[src/rtl/icache_refill_ctrl.sv]
// Instruction-cache line refill controller: gathers an L2 burst into a local line buffer,
// then replays it to the cache set as an unbroken NB-cycle replacement stream.
module icache_refill_ctrl #(
  parameter int unsigned B      = 64,
  parameter int unsigned ADDR_W = 32
) (
  input  logic              clk_i,
  input  logic              reset_i,
  input  logic              ic_miss_i,
  input  logic [ADDR_W-1:0] miss_addr_i,
  input  logic              flush_i,
  output logic              l2_req_o,
  output logic [ADDR_W-1:0] l2_addr_o,
  input  logic              l2_valid_i,
  input  logic [63:0]       l2_data_i,
  output logic              ic_repl_grant_o,
  output logic [63:0]       rep_word_o,
  output logic              busy_o
);

  localparam int unsigned       NB       = B / 8;
  localparam int unsigned       CntW     = $clog2(NB);
  localparam logic [CntW-1:0]   LastBeat = CntW'(NB - 1);
  localparam logic [ADDR_W-1:0] OffMask  = ADDR_W'(B - 1);

  typedef enum logic [2:0] {
    StIdle,
    StFetch,
    StStream,
    StDrain,
    StDone
  } state_e;

  state_e            state_q, state_d;
  logic [ADDR_W-1:0] line_addr_q, line_addr_d;
  logic [CntW-1:0]   fill_cnt_q, fill_cnt_d;
  logic [CntW-1:0]   stream_idx_q, stream_idx_d;
  logic              buf_we;
  logic [63:0]       line_buf_q [NB];

  logic              l2_req_q;
  logic [ADDR_W-1:0] l2_addr_q;
  logic              grant_q;
  logic              busy_q;

  always_comb begin
    state_d      = state_q;
    line_addr_d  = line_addr_q;
    fill_cnt_d   = fill_cnt_q;
    stream_idx_d = stream_idx_q;
    buf_we       = 1'b0;
    unique case (state_q)
      StIdle: begin
        if (ic_miss_i && !flush_i) begin
          state_d     = StFetch;
          line_addr_d = miss_addr_i & ~OffMask;
          fill_cnt_d  = '0;
        end
      end
      StFetch: begin
        if (l2_valid_i) begin
          buf_we     = 1'b1;
          fill_cnt_d = fill_cnt_q + 1'b1;
        end
        if (l2_valid_i && fill_cnt_q == LastBeat) begin
          // A flush landing on the final beat drops the line without granting.
          fill_cnt_d   = '0;
          stream_idx_d = '0;
          state_d      = flush_i ? StIdle : StStream;
        end else if (flush_i) begin
          state_d = StDrain;
        end
      end
      StDrain: begin
        // Burst must run to completion on L2 side; beats are counted, not stored.
        if (l2_valid_i) begin
          if (fill_cnt_q == LastBeat) begin
            fill_cnt_d = '0;
            state_d    = StIdle;
          end else begin
            fill_cnt_d = fill_cnt_q + 1'b1;
          end
        end
      end
      StStream: begin
        stream_idx_d = stream_idx_q + 1'b1;
        if (stream_idx_q == LastBeat) begin
          stream_idx_d = '0;
          state_d      = StDone;
        end
      end
      StDone: begin
        state_d = StIdle;
      end
      default: begin
        state_d = StIdle;
      end
    endcase
  end

  always_ff @(posedge clk_i) begin
    if (reset_i) begin
      state_q      <= StIdle;
      line_addr_q  <= '0;
      fill_cnt_q   <= '0;
      stream_idx_q <= '0;
      l2_req_q     <= 1'b0;
      l2_addr_q    <= '0;
      grant_q      <= 1'b0;
      busy_q       <= 1'b0;
    end else begin
      state_q      <= state_d;
      line_addr_q  <= line_addr_d;
      fill_cnt_q   <= fill_cnt_d;
      stream_idx_q <= stream_idx_d;
      // Outputs are registered off the next state so they line up with state_q.
      l2_req_q     <= (state_d == StFetch) || (state_d == StDrain);
      l2_addr_q    <= ((state_d == StFetch) || (state_d == StDrain)) ? line_addr_d : '0;
      grant_q      <= (state_d == StStream);
      busy_q       <= (state_d != StIdle);
    end
  end

  always_ff @(posedge clk_i) begin
    if (buf_we) begin
      line_buf_q[fill_cnt_q] <= l2_data_i;
    end
  end

  always_comb begin
    rep_word_o = '0;
    if (grant_q) begin
      rep_word_o = line_buf_q[stream_idx_q];
    end
  end

  assign l2_req_o        = l2_req_q;
  assign l2_addr_o       = l2_addr_q;
  assign ic_repl_grant_o = grant_q;
  assign busy_o          = busy_q;

endmodule

[config.mk]
export PLATFORM = asap7
export DESIGN_NAME = icache_refill_ctrl
export DESIGN_NICKNAME = d
export VERILOG_FILES = /design/src/rtl/icache_refill_ctrl.sv
export SDC_FILE = /design/constraint.sdc
export NUM_CORES = 1
export LEC_CHECK = 0
export BUFFER_PORTS_ARGS = -buffer_cell BUFx2_ASAP7_75t_R
export CORE_ASPECT_RATIO = 0.6
export CORE_MARGIN = 1
export CORE_UTILIZATION = 57
export CORNER = WC
export DETAILED_ROUTE_END_ITERATION = 12
export PLACE_DENSITY = 0.78
export SKIP_CTS_REPAIR_TIMING = 1
export SYNTH_ARGS = -nofsm -noshare
export SYNTH_HDL_FRONTEND = slang
export SYNTH_SLANG_ARGS = --single-unit
[constraint.sdc]
# times in ps, capacitances in fF
create_clock -name clk_i -period 580 [get_ports clk_i]
set_input_delay 116 -clock clk_i [delete_from_list [all_inputs] [get_ports clk_i]]
set_output_delay 116 -clock clk_i [all_outputs]
set_load 5 [all_outputs]
# Yosys cells after proc, flatten, opt, wreduce, memory -nomap -nowiden
# Memory sizes are Yosys's and may differ from the RTL's. A register that Yosys moved wholly into a read port is not among the register bits.
# Index checks and enable logic that the tools add are counted.
[op_classes]
n_addsub = 2
eq_ne = 12
mux = 26
bitwise_logic = 1
n_reduce_logical = 11
[op_table]
columns = ["op", "count"]
rows = [
  ["$mux W32", 2],
  ["$mux W64", 1],
  ["$mux W3", 15],
  ["$eq A3 B2 Y1 const B", 4],
  ["$pmux W3 S4", 1],
  ["$pmux W3 S3", 1],
  ["$add A3 B1 Y3 const B", 2],
  ["$eq A3 B1 Y1 const B", 2],
  ["$eq A3 B3 Y1 const B", 2],
  ["$ne A2 B2 Y1 const B", 3],
  ["$pmux W3 S2", 1],
  ["$reduce_bool A3 Y1", 2],
  ["$mux W1", 4],
  ["$reduce_and A4 Y1", 1],
  ["$logic_not A3 Y1", 1],
  ["$ne A3 B3 Y1 const B", 1],
  ["$logic_and A1 B1 Y1", 2],
  ["$mux W2", 1],
  ["$reduce_and A2 Y1", 1],
  ["$reduce_bool A2 Y1", 1],
  ["$reduce_or A2 Y1", 1],
  ["$logic_not A1 Y1", 1],
  ["$logic_or A1 B1 Y1", 1],
  ["$not A1 Y1", 1],
]
[totals]
reg_bits = 76
ramBits = 512
wordCells = 61
memories = 1
[memory_table]
columns = ["name", "words", "word_bits", "rd", "rd_clocked_by_memory_dff", "wr", "line_no", "text"]
rows = [
  ["line_buf_q", 8, 64, 1, 1, 1, "39", "logic [63:0] line_buf_q [NB];"],
]

# Logic depth before layout (Yosys ltp)
# Gate-level depths: netlist of the first run.
[depth]
word_depth = 8
depth_mapped = 8
mapped_depth_nobuf = 5

# Worst setup path after synthesis of the first run
# Ideal clock, no wire load.
[synth_timing]
path_type = "register to output"
from = "register with a tool-made name"
to = "output rep_word_o[29]"
t_arrival_ps = 362.7
t_required_ps = 464.0
setup_slack_ps = 101.3
stages_incl_launch_ff = 8
n_path_buf = 3
cell_sequence = "DFFHQNx1 > BUFx3 > BUFx2 > BUFx3 > NAND2x1 > OA211x2 > OR3x1 > AND3x1"
[synth_lines]
columns = ["element", "line_no", "text"]
rows = [
  ["end, declared", "17", "output logic [63:0] rep_word_o,"],
]

==> flow_metrics.env, run 1 <==
export IMPL_status="finished with violations"
export IMPL_failed_checks="setup timing"
export IMPL_synth_simple_area_share_pct=24.1
export IMPL_avgSynthCellArea_um2=0.131
export IMPL_syn_to_final_growth_pct=4.12
export IMPL_finalWorstSetupSlack_ps=-113
export IMPL_hold_violations=0
export IMPL_numPortBuffers=193
export IMPL_synth_largest_area_cell="DFFHQNx1"
export IMPL_dr_pass1_iters=5
export IMPL_clkTransAtPathRegs_ps=30
export IMPL_cp_max_fo=26
export IMPL_nets=3212
export IMPL_fin_crit_ps=693
export IMPL_synth_area_top_cells="DFFHQNx1 43%, NOR2x1 10%, OA211x2 8.3%"
export IMPL_startpoint_type="flip-flop"
export IMPL_synth_cell_type_count=32
export IMPL_hpwl_mm=4.85
export IMPL_routed_wl_mm=7.81
export IMPL_syn_inst=3035
export IMPL_cp_required_ps=464
export IMPL_insertion_delay_ps=150
export IMPL_place_ws_ps=26.0
export IMPL_synth_xor_area_share_pct=0
export IMPL_synth_comb_area_leader="simple AND/OR/NAND/NOR gates"
export IMPL_avgRoutedWirePerCell_um=2.35
export IMPL_grt_usage_pct=11.1
export IMPL_hp_class="in -> reg"
export IMPL_htree_levels=1
export IMPL_postRouteAntennaNets=0
export IMPL_cts_tree="done"
export IMPL_worstSetupPathType="reg -> out"
export IMPL_dpl_cell_area_um2=393
export IMPL_grt_pass1_vias=23300
export IMPL_skew_ps=17.2
export IMPL_drive_gt1_share_pct=29.5
export IMPL_setup_violations=64
export IMPL_rsz0062_at_grt="true"
export IMPL_fill_cells=3277
export IMPL_synth_nets=3136
export IMPL_dieHeight_um=22.4
export IMPL_max_freq_mhz=1440
export IMPL_coreArea_um2=689
export IMPL_cts_sinks=590
export IMPL_worst_ep_arrival_time_ps=577
export IMPL_die_w_um=36.1
export IMPL_yosys_warnings=1
export IMPL_syn_cell_area_um2=397
export IMPL_gp_congestion=0.553
export IMPL_drt_iter0_drc=765
export IMPL_dieArea_um2=809
export IMPL_drc=0
export IMPL_synth_seq_cells=590
export IMPL_max_cap_violations=0
export IMPL_io_pins=200
export IMPL_clk_path_buf_depth=3
export IMPL_slew_headroom_pct=39.2
export IMPL_ir_drop_v=0.00278
export IMPL_grt_pass1_wl_mm=11.9
export IMPL_viasPerCell=7.70
export IMPL_num_rows=75
export IMPL_grt_start_max_net_pins=65
export IMPL_cts_root_buf="BUFx8"
export IMPL_leakage_uw=5.58
export IMPL_ys_seq_area_share_pct=43.4
export IMPL_synth_fa_ha_area_share_pct=0
export IMPL_power_density_mw_per_mm2=5230
export IMPL_start_util_pct=57.6
export IMPL_worst_slew_pin_slew_ps=195
export IMPL_synth_compound_area_share_pct=20.9
export IMPL_vias=25600
export IMPL_synth_top_area_share_pct=43.4
export IMPL_cts_inserted_buffers=30
export IMPL_grt_overflow=0
export IMPL_end_kind="output pin"
export IMPL_antenna_cells=0
export IMPL_design_area_um2=413
export IMPL_slew_viol_final=0
export IMPL_period_share_pct=120
==> final timing paths <==
kind	startpoint	endpoint	slack, ps	depth (start not counted)
worst max-delay path	flip-flop	rep_word_o[26]	-113	7
worst min-delay path	l2_data_i[46]	line_buf_q[2][46]$_DFFE_PP_	12	2
worst max register to register	fill_cnt_q[0]$_SDFFE_PP0P_	line_buf_q[5][62]$_DFFE_PP_	59	6
worst min register to register	line_addr_q[0]$_SDFF_PP0_	line_addr_q[0]$_SDFF_PP0_	81	1
==> layout by cell type, fill, tap and decap left out, types with 33 or more instances in the layout <==
| cell | synthesis | layout |
|---|---|---|
| OR3x1 | 139 | 139 |
| DFFHQNx1 | 590 | 587 |
| NAND2x1 | 350 | 350 |
| NOR2x1 | 460 | 460 |
| AO21x2 | 162 | 163 |
| OA21x2 | 68 | 68 |
| INVx1 | 303 | 300 |
| AO21x1 | 291 | 290 |
| BUFx6f | 34 | 33 |
| AND3x1 | 67 | 67 |
| OA211x2 | 283 | 283 |
| BUFx2 | 94 | 210 |
==> metrics by stage <==
| stage | power [uW] | hold WS (ps) | setup TNS (ps) | cells | util, % |
|---|---|---|---|---|---|
| 2_1_floorplan | 1470 | 75.6 | 0 | 3035 | - |
| 3_3_place_gp | 1500 | 79.2 | 0 | 3240 | 57.0 |
| 3_5_place_dp | 1500 | 79.9 | 0 | 3240 | 57.0 |
| 4_1_cts | 2160 | 5.10 | -7862 | 3295 | 59.0 |
| 5_1_grt | 2210 | 2.25 | -7789 | 3322 | 59.9 |
| 6_report | 2160 | 11.6 | -6421 | 3322 | 59.9 |
==> where the power goes <==
group | internal, uW | switching (uW)
clock network | 352 | 326
logic | 202 | 138
registers | 1080 | 56.2
total | 1630 | 520
==> registers in the layout, summed over array words and instances, names as in the netlist, named ones only <==
signal           flops
l2_addr_o           32
stream_idx_q         3
ic_repl_grant_o      1
busy_o               1
line_buf_q         512
line_addr_q         32
fill_cnt_q           3
state_q              3
==> critical path, cell delays in order (launching register included) <==
cell	delay (ps)
DFFHQNx3	121
BUFx10	57
BUFx12f	51
NAND2x1	20
OA211x2	41
OR3x1	26
AND3x1	44
BUFx2	46
==> synth_stat cells <==
| library cell | number |
|---|---|
| AOI221x1 | 2 |
| NAND2x2 | 1 |
| NAND3x1 | 1 |
| OR2x2 | 2 |
| AND4x1 | 1 |
| INVx1 | 303 |
| BUFx2 | 94 |
| NOR2x1 | 460 |
| BUFx3 | 74 |
| INVx3 | 1 |
| AND3x2 | 7 |
| NAND2x1 | 350 |
| BUFx10 | 4 |
| OR3x1 | 139 |
| DFFHQNx1 | 590 |
| AOI21x1 | 4 |
| AND2x4 | 26 |
| AND5x2 | 2 |
| BUFx12f | 49 |
| BUFx4f | 5 |
| OA21x2 | 68 |
| INVx2 | 5 |
| AND5x1 | 1 |
| OA211x2 | 283 |
| AND3x1 | 67 |
| OR4x1 | 4 |
| AO21x1 | 291 |
| AO21x2 | 162 |
| OR5x1 | 1 |
| BUFx6f | 34 |
| AND2x2 | 3 |
| AO32x1 | 1 |
==> cell type report <==
cell class	instances	area [um^2]	share of cell area (%)
clock buffer	45	12.0	2.92
timing repair buffer	303	29.6	7.17
clock inverter	10	1.41	0.342
tap	188	5.48	1.33
inverter	309	13.7	3.33
sequential	590	172	41.7
timing repair inverter	1	0.0875	0.0212
multi-input combinational	1876	178	43.2
==> logic make-up (layout without fill, tap and decap cells) <==
| logic type | Yosys count | in the layout |
|---|---|---|
| buffers and inverters | 569 | 668 |
| AO/OA/AOI/OAI | 811 | 811 |
| flip-flops | 590 | 590 |
| AND/OR/NAND/NOR | 1065 | 1065 |
==> metal layers <==
layer	GRT usage [%]	vias to the layer above	wire [um]
M1	-	10000	-
M2	27.0	13800	3050
M3	21.8	1530	3610
M4	3.40	204	938
M5	1.82	0	214
M6	0	0	0
M7	0	-	0
Note: power is estimated with default switching activity, not from simulation.
==> inputs of run 2 (changes only) <==
==> constraint.sdc (replaced) <==
# times in ps, capacitances in fF
create_clock -name clk_i -period 820 [get_ports clk_i]
set_input_delay 164 -clock clk_i [delete_from_list [all_inputs] [get_ports clk_i]]
set_output_delay 164 -clock clk_i [all_outputs]
set_load 5 [all_outputs]
==> flow_metrics.env, run 2 (same netlist as run 1, synthesis figures left out) <==
export IMPL_hpwl_mm=4.64
export IMPL_insertion_delay_ps=152
export IMPL_io_pins=200
export IMPL_place_ws_ps=171
export IMPL_hold_violations=0
export IMPL_worst_slew_pin_slew_ps=263
export IMPL_dr_pass1_iters=6
export IMPL_num_rows=75
export IMPL_crit_slowest_cell="DFFHQNx3"
export IMPL_route_m4_wl_um=861
export IMPL_worstSetupPathType="reg -> out"
export IMPL_startpoint_type="flip-flop"
export IMPL_ff2ff_path_depth=5
export IMPL_viasPerCell=7.71
export IMPL_fill_cells=3243
export IMPL_final_common_cell="DFFHQNx1"
export IMPL_path_cells="BUFx10 -> OA211x2 -> OR3x1 -> AND3x1 -> BUFx2"
export IMPL_endpoint="rep_word_o[25]"
export IMPL_finalWorstSetupSlack_ps=9.60
export IMPL_ir_drop_v=0.00243
export IMPL_grt_usage_pct=11.0
export IMPL_syn_to_final_growth_pct=1.85
export IMPL_cts_root_buf="BUFx8"
export IMPL_setup_violations=0
export IMPL_period_share_pct=98.8
export IMPL_numPortBuffers=193
export IMPL_gp_congestion=0.549
export IMPL_registers_top_by_ff_count="line_buf_q"
export IMPL_clk_path_buf_depth=3
export IMPL_die_w_um=36.1
export IMPL_crit_buf_inv=2
export IMPL_max_freq_mhz=1230
export IMPL_htree_levels=1
export IMPL_max_cap_violations=0
export IMPL_avgRoutedWirePerCell_um=2.33
export IMPL_rsz0062_at_grt="true"
export IMPL_power_density_mw_per_mm2=3800
export IMPL_r2r_end="line_buf_q[3][28]$_DFFE_PP_"
export IMPL_grt_pass1_wl_mm=11.8
export IMPL_wl_m3_mm=3.45
export IMPL_worst_ep_arrival_time_ps=646
export IMPL_power_uw=1530
export IMPL_largest_reg_flops=512
export IMPL_cp_max_fo=98
export IMPL_status="finished, final reports clean"
export IMPL_nets=3154
export IMPL_dieHeight_um=22.4
export IMPL_drc=0
export IMPL_reg2reg_slack_ps=232
export IMPL_end_kind="output pin"
export IMPL_cts_tree="done"
export IMPL_cts_sinks=590
export IMPL_grt_overflow=0
export IMPL_cp_required_ps=656
export IMPL_path_delay_family="flip-flops"
export IMPL_cp_depth=5
export IMPL_slew_headroom_pct=17.7
export IMPL_grt_start_max_net_pins=99
export IMPL_drt_iter0_drc=733
export IMPL_slew_viol_final=0
export IMPL_antenna_cells=0
export IMPL_leakage_uw=5.26
export IMPL_reg2reg_from="state_q[1]$_SDFF_PP0_"
export IMPL_coreArea_um2=689
export IMPL_cts_inserted_buffers=29
export IMPL_vias=25200
export IMPL_start_util_pct=57.6
export IMPL_postRouteAntennaNets=0
export IMPL_grt_pass1_vias=23000
export IMPL_final_cell_mix="587 x DFFHQNx1, 460 x NOR2x1, 350 x NAND2x1"
export IMPL_clkTransAtPathRegs_ps=31
export IMPL_skew_ps=21.5
export IMPL_routed_wl_mm=7.59
export IMPL_crit_path_max_incr_delay_ps=141
export IMPL_fin_crit_ps=810
export IMPL_dieArea_um2=809
export IMPL_hp_class="in -> reg"
export IMPL_drive_gt1_share_pct=28.2
export IMPL_m2_length_mm=3.04
-- run 2: cell types whose count changed in the layout (fill, tap and decap cells not counted), moves of 3 or more --
cell,previous run,this run
BUFx10,10,4
BUFx12f,17,1
BUFx16f,29,26
BUFx2,210,205
BUFx24,2,6
BUFx3,27,15
BUFx4f,6,3
BUFx6f,33,12
-- run 2: area by class of cell --
class / count / area (um^2) / share of cell area, %
clock buffers: 41 / 12.3 / 3.04
clock inverters: 13 / 1.76 / 0.437
inverters: 309 / 13.7 / 3.40
multi-input cells: 1876 / 178 / 44.2
flip-flops and latches: 590 / 172 / 42.6
well taps: 188 / 5.48 / 1.36
repair buffers: 247 / 20.1 / 4.99
-- run 2: how the worst min path moves through the flow --
stage / start / endpoint / slack, ps / cells after the start
2_1_floorplan: line_addr_q[0]$_SDFF_PP0_ / line_addr_q[0]$_SDFF_PP0_ / 76 / 1
3_3_place_gp: line_addr_q[5]$_SDFF_PP0_ / line_addr_q[5]$_SDFF_PP0_ / 79 / 1
3_5_place_dp: line_addr_q[3]$_SDFF_PP0_ / line_addr_q[3]$_SDFF_PP0_ / 79 / 1
4_1_cts: reset_i / fill_cnt_q[2]$_SDFFE_PP0P_ / 50 / 2
5_1_grt: reset_i / stream_idx_q[1]$_SDFFE_PP0P_ / 47 / 2
6_report: reset_i / stream_idx_q[1]$_SDFFE_PP0P_ / 57 / 2
-- run 2: through the flow --
stage / setup TNS, ps / hold slack, ps / cells / util (%) / instance area, um^2
floorplan: 0 / 75.6 / 3035 / - / 397
CTS: 0 / 49.8 / 3264 / 58.6 / 404
detailed placement: 0 / 79.0 / 3210 / 56.5 / 390
global route: -0.919 / 47.0 / 3264 / 58.6 / 404
global placement: 0 / 79.1 / 3210 / 56.5 / 390
finish: 0 / 57.3 / 3264 / 58.6 / 404
-- run 2: report_power, final --
group / switching (uW) / leakage [uW] / total (uW) / internal, uW
clock: 233 / 0.290 / 494 / 261
combinational: 95.3 / 3.07 / 236 / 137
sequential: 39.5 / 1.90 / 804 / 762
-- run 2: routing by layer --
metal | part of all wire, % | GRT usage (%) | vias to the layer above
M4 | 11 | 2.91 | 200
M6 | 0 | 0 | 0
M5 | 3.2 | 2.14 | 0
M1 | - | - | 9929
M3 | 45 | 21.1 | 1502
M2 | 40 | 27.5 | 13500
M7 | 0 | 0 | -
==> inputs of run 3 (changes only) <==
--- a/config.mk
+++ b/config.mk
@@ -5,13 +5,16 @@
 export SDC_FILE = /design/constraint.sdc
 export NUM_CORES = 1
 export LEC_CHECK = 0
+export ABC_AREA = 1
 export BUFFER_PORTS_ARGS = -buffer_cell BUFx2_ASAP7_75t_R
 export CORE_ASPECT_RATIO = 0.6
 export CORE_MARGIN = 1
 export CORE_UTILIZATION = 57
 export CORNER = WC
+export CTS_BUF_LIST = BUFx8_ASAP7_75t_R
 export DETAILED_ROUTE_END_ITERATION = 12
-export PLACE_DENSITY = 0.78
+export PLACE_DENSITY = 0.77
+export REMOVE_ABC_BUFFERS = 1
 export SKIP_CTS_REPAIR_TIMING = 1
 export SYNTH_ARGS = -nofsm -noshare
 export SYNTH_HDL_FRONTEND = slang
==> flow_metrics.env, run 3 <==
export IMPL_skew_ps=7.94
export IMPL_insertion_delay_ps=130
export IMPL_async_flop_share_pct=0
export IMPL_grt_pass1_wl_mm=15.0
export IMPL_synth_largest_area_cell="DFFHQNx1"
export IMPL_internal_power_uw=1140
export IMPL_routed_wl_mm=9.68
export IMPL_whs_ps=73.6
export IMPL_synthTopCellsByCount="1105 x OAI21x1, 590 x DFFHQNx1, 589 x INVx1"
export IMPL_synth_simple_area_share_pct=5.79
export IMPL_clk_path_buf_depth=3
export IMPL_power_density_mw_per_mm2=3460
export IMPL_synth_top_area_share_pct=40.0
export IMPL_drive_gt1_share_pct=13.2
export IMPL_grt_overflow=0
export IMPL_drt_iter0_drc=565
export IMPL_hpwl_mm=5.82
export IMPL_nets=3582
export IMPL_die_w_um=37.5
export IMPL_start_util_pct=57.7
export IMPL_gp_congestion=0.552
export IMPL_num_rows=78
export IMPL_combPwrFrac_pct=17.2
export IMPL_slew_viol_final=0
export IMPL_p_sw_uw=421
export IMPL_clkTransAtPathRegs_ps=24
export IMPL_synth_cell_type_count=20
export IMPL_yosys_warnings=1
export IMPL_synth_comb_area_leader="compound AO/OA/AOI/OAI gates"
export IMPL_syn_inst=3434
export IMPL_grt_pass1_vias=28600
export IMPL_cp_required_ps=656
export IMPL_grt_usage_pct=13.5
export IMPL_syn_to_final_growth_pct=5.29
export IMPL_coreArea_um2=746
export IMPL_hp_class="in -> reg"
export IMPL_status="finished, final reports clean"
export IMPL_worstSetupPathType="reg -> out"
export IMPL_setup_violations=0
export IMPL_seqPwrFrac_pct=49.7
export IMPL_synth_ff_type="DFFHQNx1"
export IMPL_clkPwrFrac_pct=33.1
export IMPL_yosysMostFrequentCell="OAI21x1"
export IMPL_max_freq_mhz=1260
export IMPL_synth_fa_ha_area_share_pct=0
export IMPL_drc=0
export IMPL_switching_share_pct=26.9
export IMPL_grt_start_max_net_pins=74
export IMPL_ys_seq_area_share_pct=40.0
export IMPL_htree_levels=3
export IMPL_cts_root_buf="BUFx8"
export IMPL_rsz0062_at_grt="false"
export IMPL_avgSynthCellArea_um2=0.125
export IMPL_startpoint_type="flip-flop"
export IMPL_end_kind="output pin"
export IMPL_antenna_cells=0
export IMPL_fin_crit_ps=796
export IMPL_hold_violations=0
export IMPL_cts_sinks=590
export IMPL_period_share_pct=97.1
export IMPL_viasPerCell=8.17
export IMPL_synth_seq_cells=590
export IMPL_synth_compound_area_share_pct=43.3
export IMPL_worst_slew_pin_slew_ps=306
export IMPL_avgRoutedWirePerCell_um=2.60
export IMPL_max_cap_violations=0
export IMPL_final_cell_mix="1105 x OAI21x1, 603 x INVx1, 587 x DFFHQNx1"
export IMPL_io_pins=200
export IMPL_dr_pass1_iters=4
export IMPL_dieArea_um2=873
export IMPL_utilization_pct=60.8
export IMPL_synth_area_top_cells="DFFHQNx1 40%, OAI21x1 30%, AO21x1 9.2%"
export IMPL_synth_xor_area_share_pct=0
export IMPL_ir_drop_v=0.00126
export IMPL_final_common_cell="OAI21x1"
export IMPL_fill_cells=3687
export IMPL_registers_top_by_ff_count="line_buf_q"
export IMPL_largest_reg_flops=512
export IMPL_worst_ep_arrival_time_ps=632
export IMPL_syn_cell_area_um2=430
export IMPL_cts_tree="done"
export IMPL_cp_max_fo=49
export IMPL_postRouteAntennaNets=0
export IMPL_slew_headroom_pct=4.34
export IMPL_dieHeight_um=23.3
export IMPL_cts_inserted_buffers=68
export IMPL_vias=30400
export IMPL_numPortBuffers=193
export IMPL_leakage_uw=6.07
run 3: changes by cell type in the layout (fill, tap and decap cells not counted), moves of 71 or more:
cell / before / now
AO21x2: 163 / 0
BUFx8: 3 / 87
NAND2x1: 350 / 24
OAI21x1: 0 / 1105
OR3x1: 139 / 0
NOR2x1: 460 / 110
OA211x2: 283 / 0
AOI21x1: 4 / 152
AND2x2: 3 / 74
INVx1: 300 / 603
AO21x1: 290 / 451
run 3: worst paths after layout:
path	start	endpoint	slack (ps)	depth (start not counted)
max	flip-flop	rep_word_o[0]	24	7
min	miss_addr_i[27]	l2_addr_o[27]$_SDFF_PP0_	74	3
max reg2reg	state_q[2]$_SDFF_PP0_	line_buf_q[2][57]$_DFFE_PP_	196	7
min reg2reg	line_addr_q[1]$_SDFF_PP0_	line_addr_q[1]$_SDFF_PP0_	89	2
run 3: critical path, stage by stage (launching register included):
cell	delay, ps
DFFHQNx3	139
INVx5	82
BUFx5	95
AO21x1	41
AOI21x1	17
OAI21x1	33
AOI21x1	22
BUFx2	45
run 3: kinds of logic (layout without fill, tap and decap cells):
kind of cell | Yosys count | count (layout)
flip-flops | 590 | 590
AO/OA/AOI/OAI | 1711 | 1711
buffers and inverters | 870 | 961
AND/OR/NAND/NOR | 263 | 263
run 3: layout make-up:
cell class,count,area [um^2],share of cell area [%]
Clock buffer,87,15.2,3.36
Clock inverter,27,1.31,0.290
Inverter,593,26.4,5.82
Multi-Input combinational cell,1974,211,46.6
Sequential cell,590,172,38.0
Tap cell,196,5.72,1.26
Timing Repair Buffer,254,21.2,4.67
run 3: routing by layer:
layer | global-route usage (%) | wire length, um | up-vias | part of all wire (%)
M7 | 0 | 0 | - | 0
M6 | 0 | 0 | 0 | 0
M5 | 2.37 | 267 | 0 | 2.8
M4 | 3.38 | 1180 | 312 | 12
M3 | 28.3 | 4840 | 2042 | 50
M2 | 31.3 | 3400 | 16800 | 35
M1 | - | - | 11300 | -
run 3: metrics by stage:
| stage | power (uW) | TNS (ps) | cells | worst slack, ps | cell area, um^2 |
|---|---|---|---|---|---|
| 2_1_floorplan | 1080 | -936947 | 3157 | -2847 | 409 |
| 3_3_place_gp | 1060 | 0 | 3607 | 149 | 437 |
| 3_5_place_dp | 1070 | 0 | 3607 | 144 | 437 |
| 4_1_cts | 1570 | 0 | 3721 | 0.945 | 453 |
| 5_1_grt | 1610 | 0 | 3721 | 2.67 | 453 |
| 6_report | 1570 | 0 | 3721 | 24.1 | 453 |
run 3: power by group through the flow:
| stage | clock network [uW] | registers [uW] | logic (uW) |
|---|---|---|---|
| final | 519 | 779 | 270 |
| after global routing | 544 | 782 | 285 |
| after CTS | 520 | 780 | 270 |
| after detailed placement | 0 | 802 | 270 |
| after global placement | 0 | 801 | 263 |
| after floorplan | 0 | 806 | 277 |
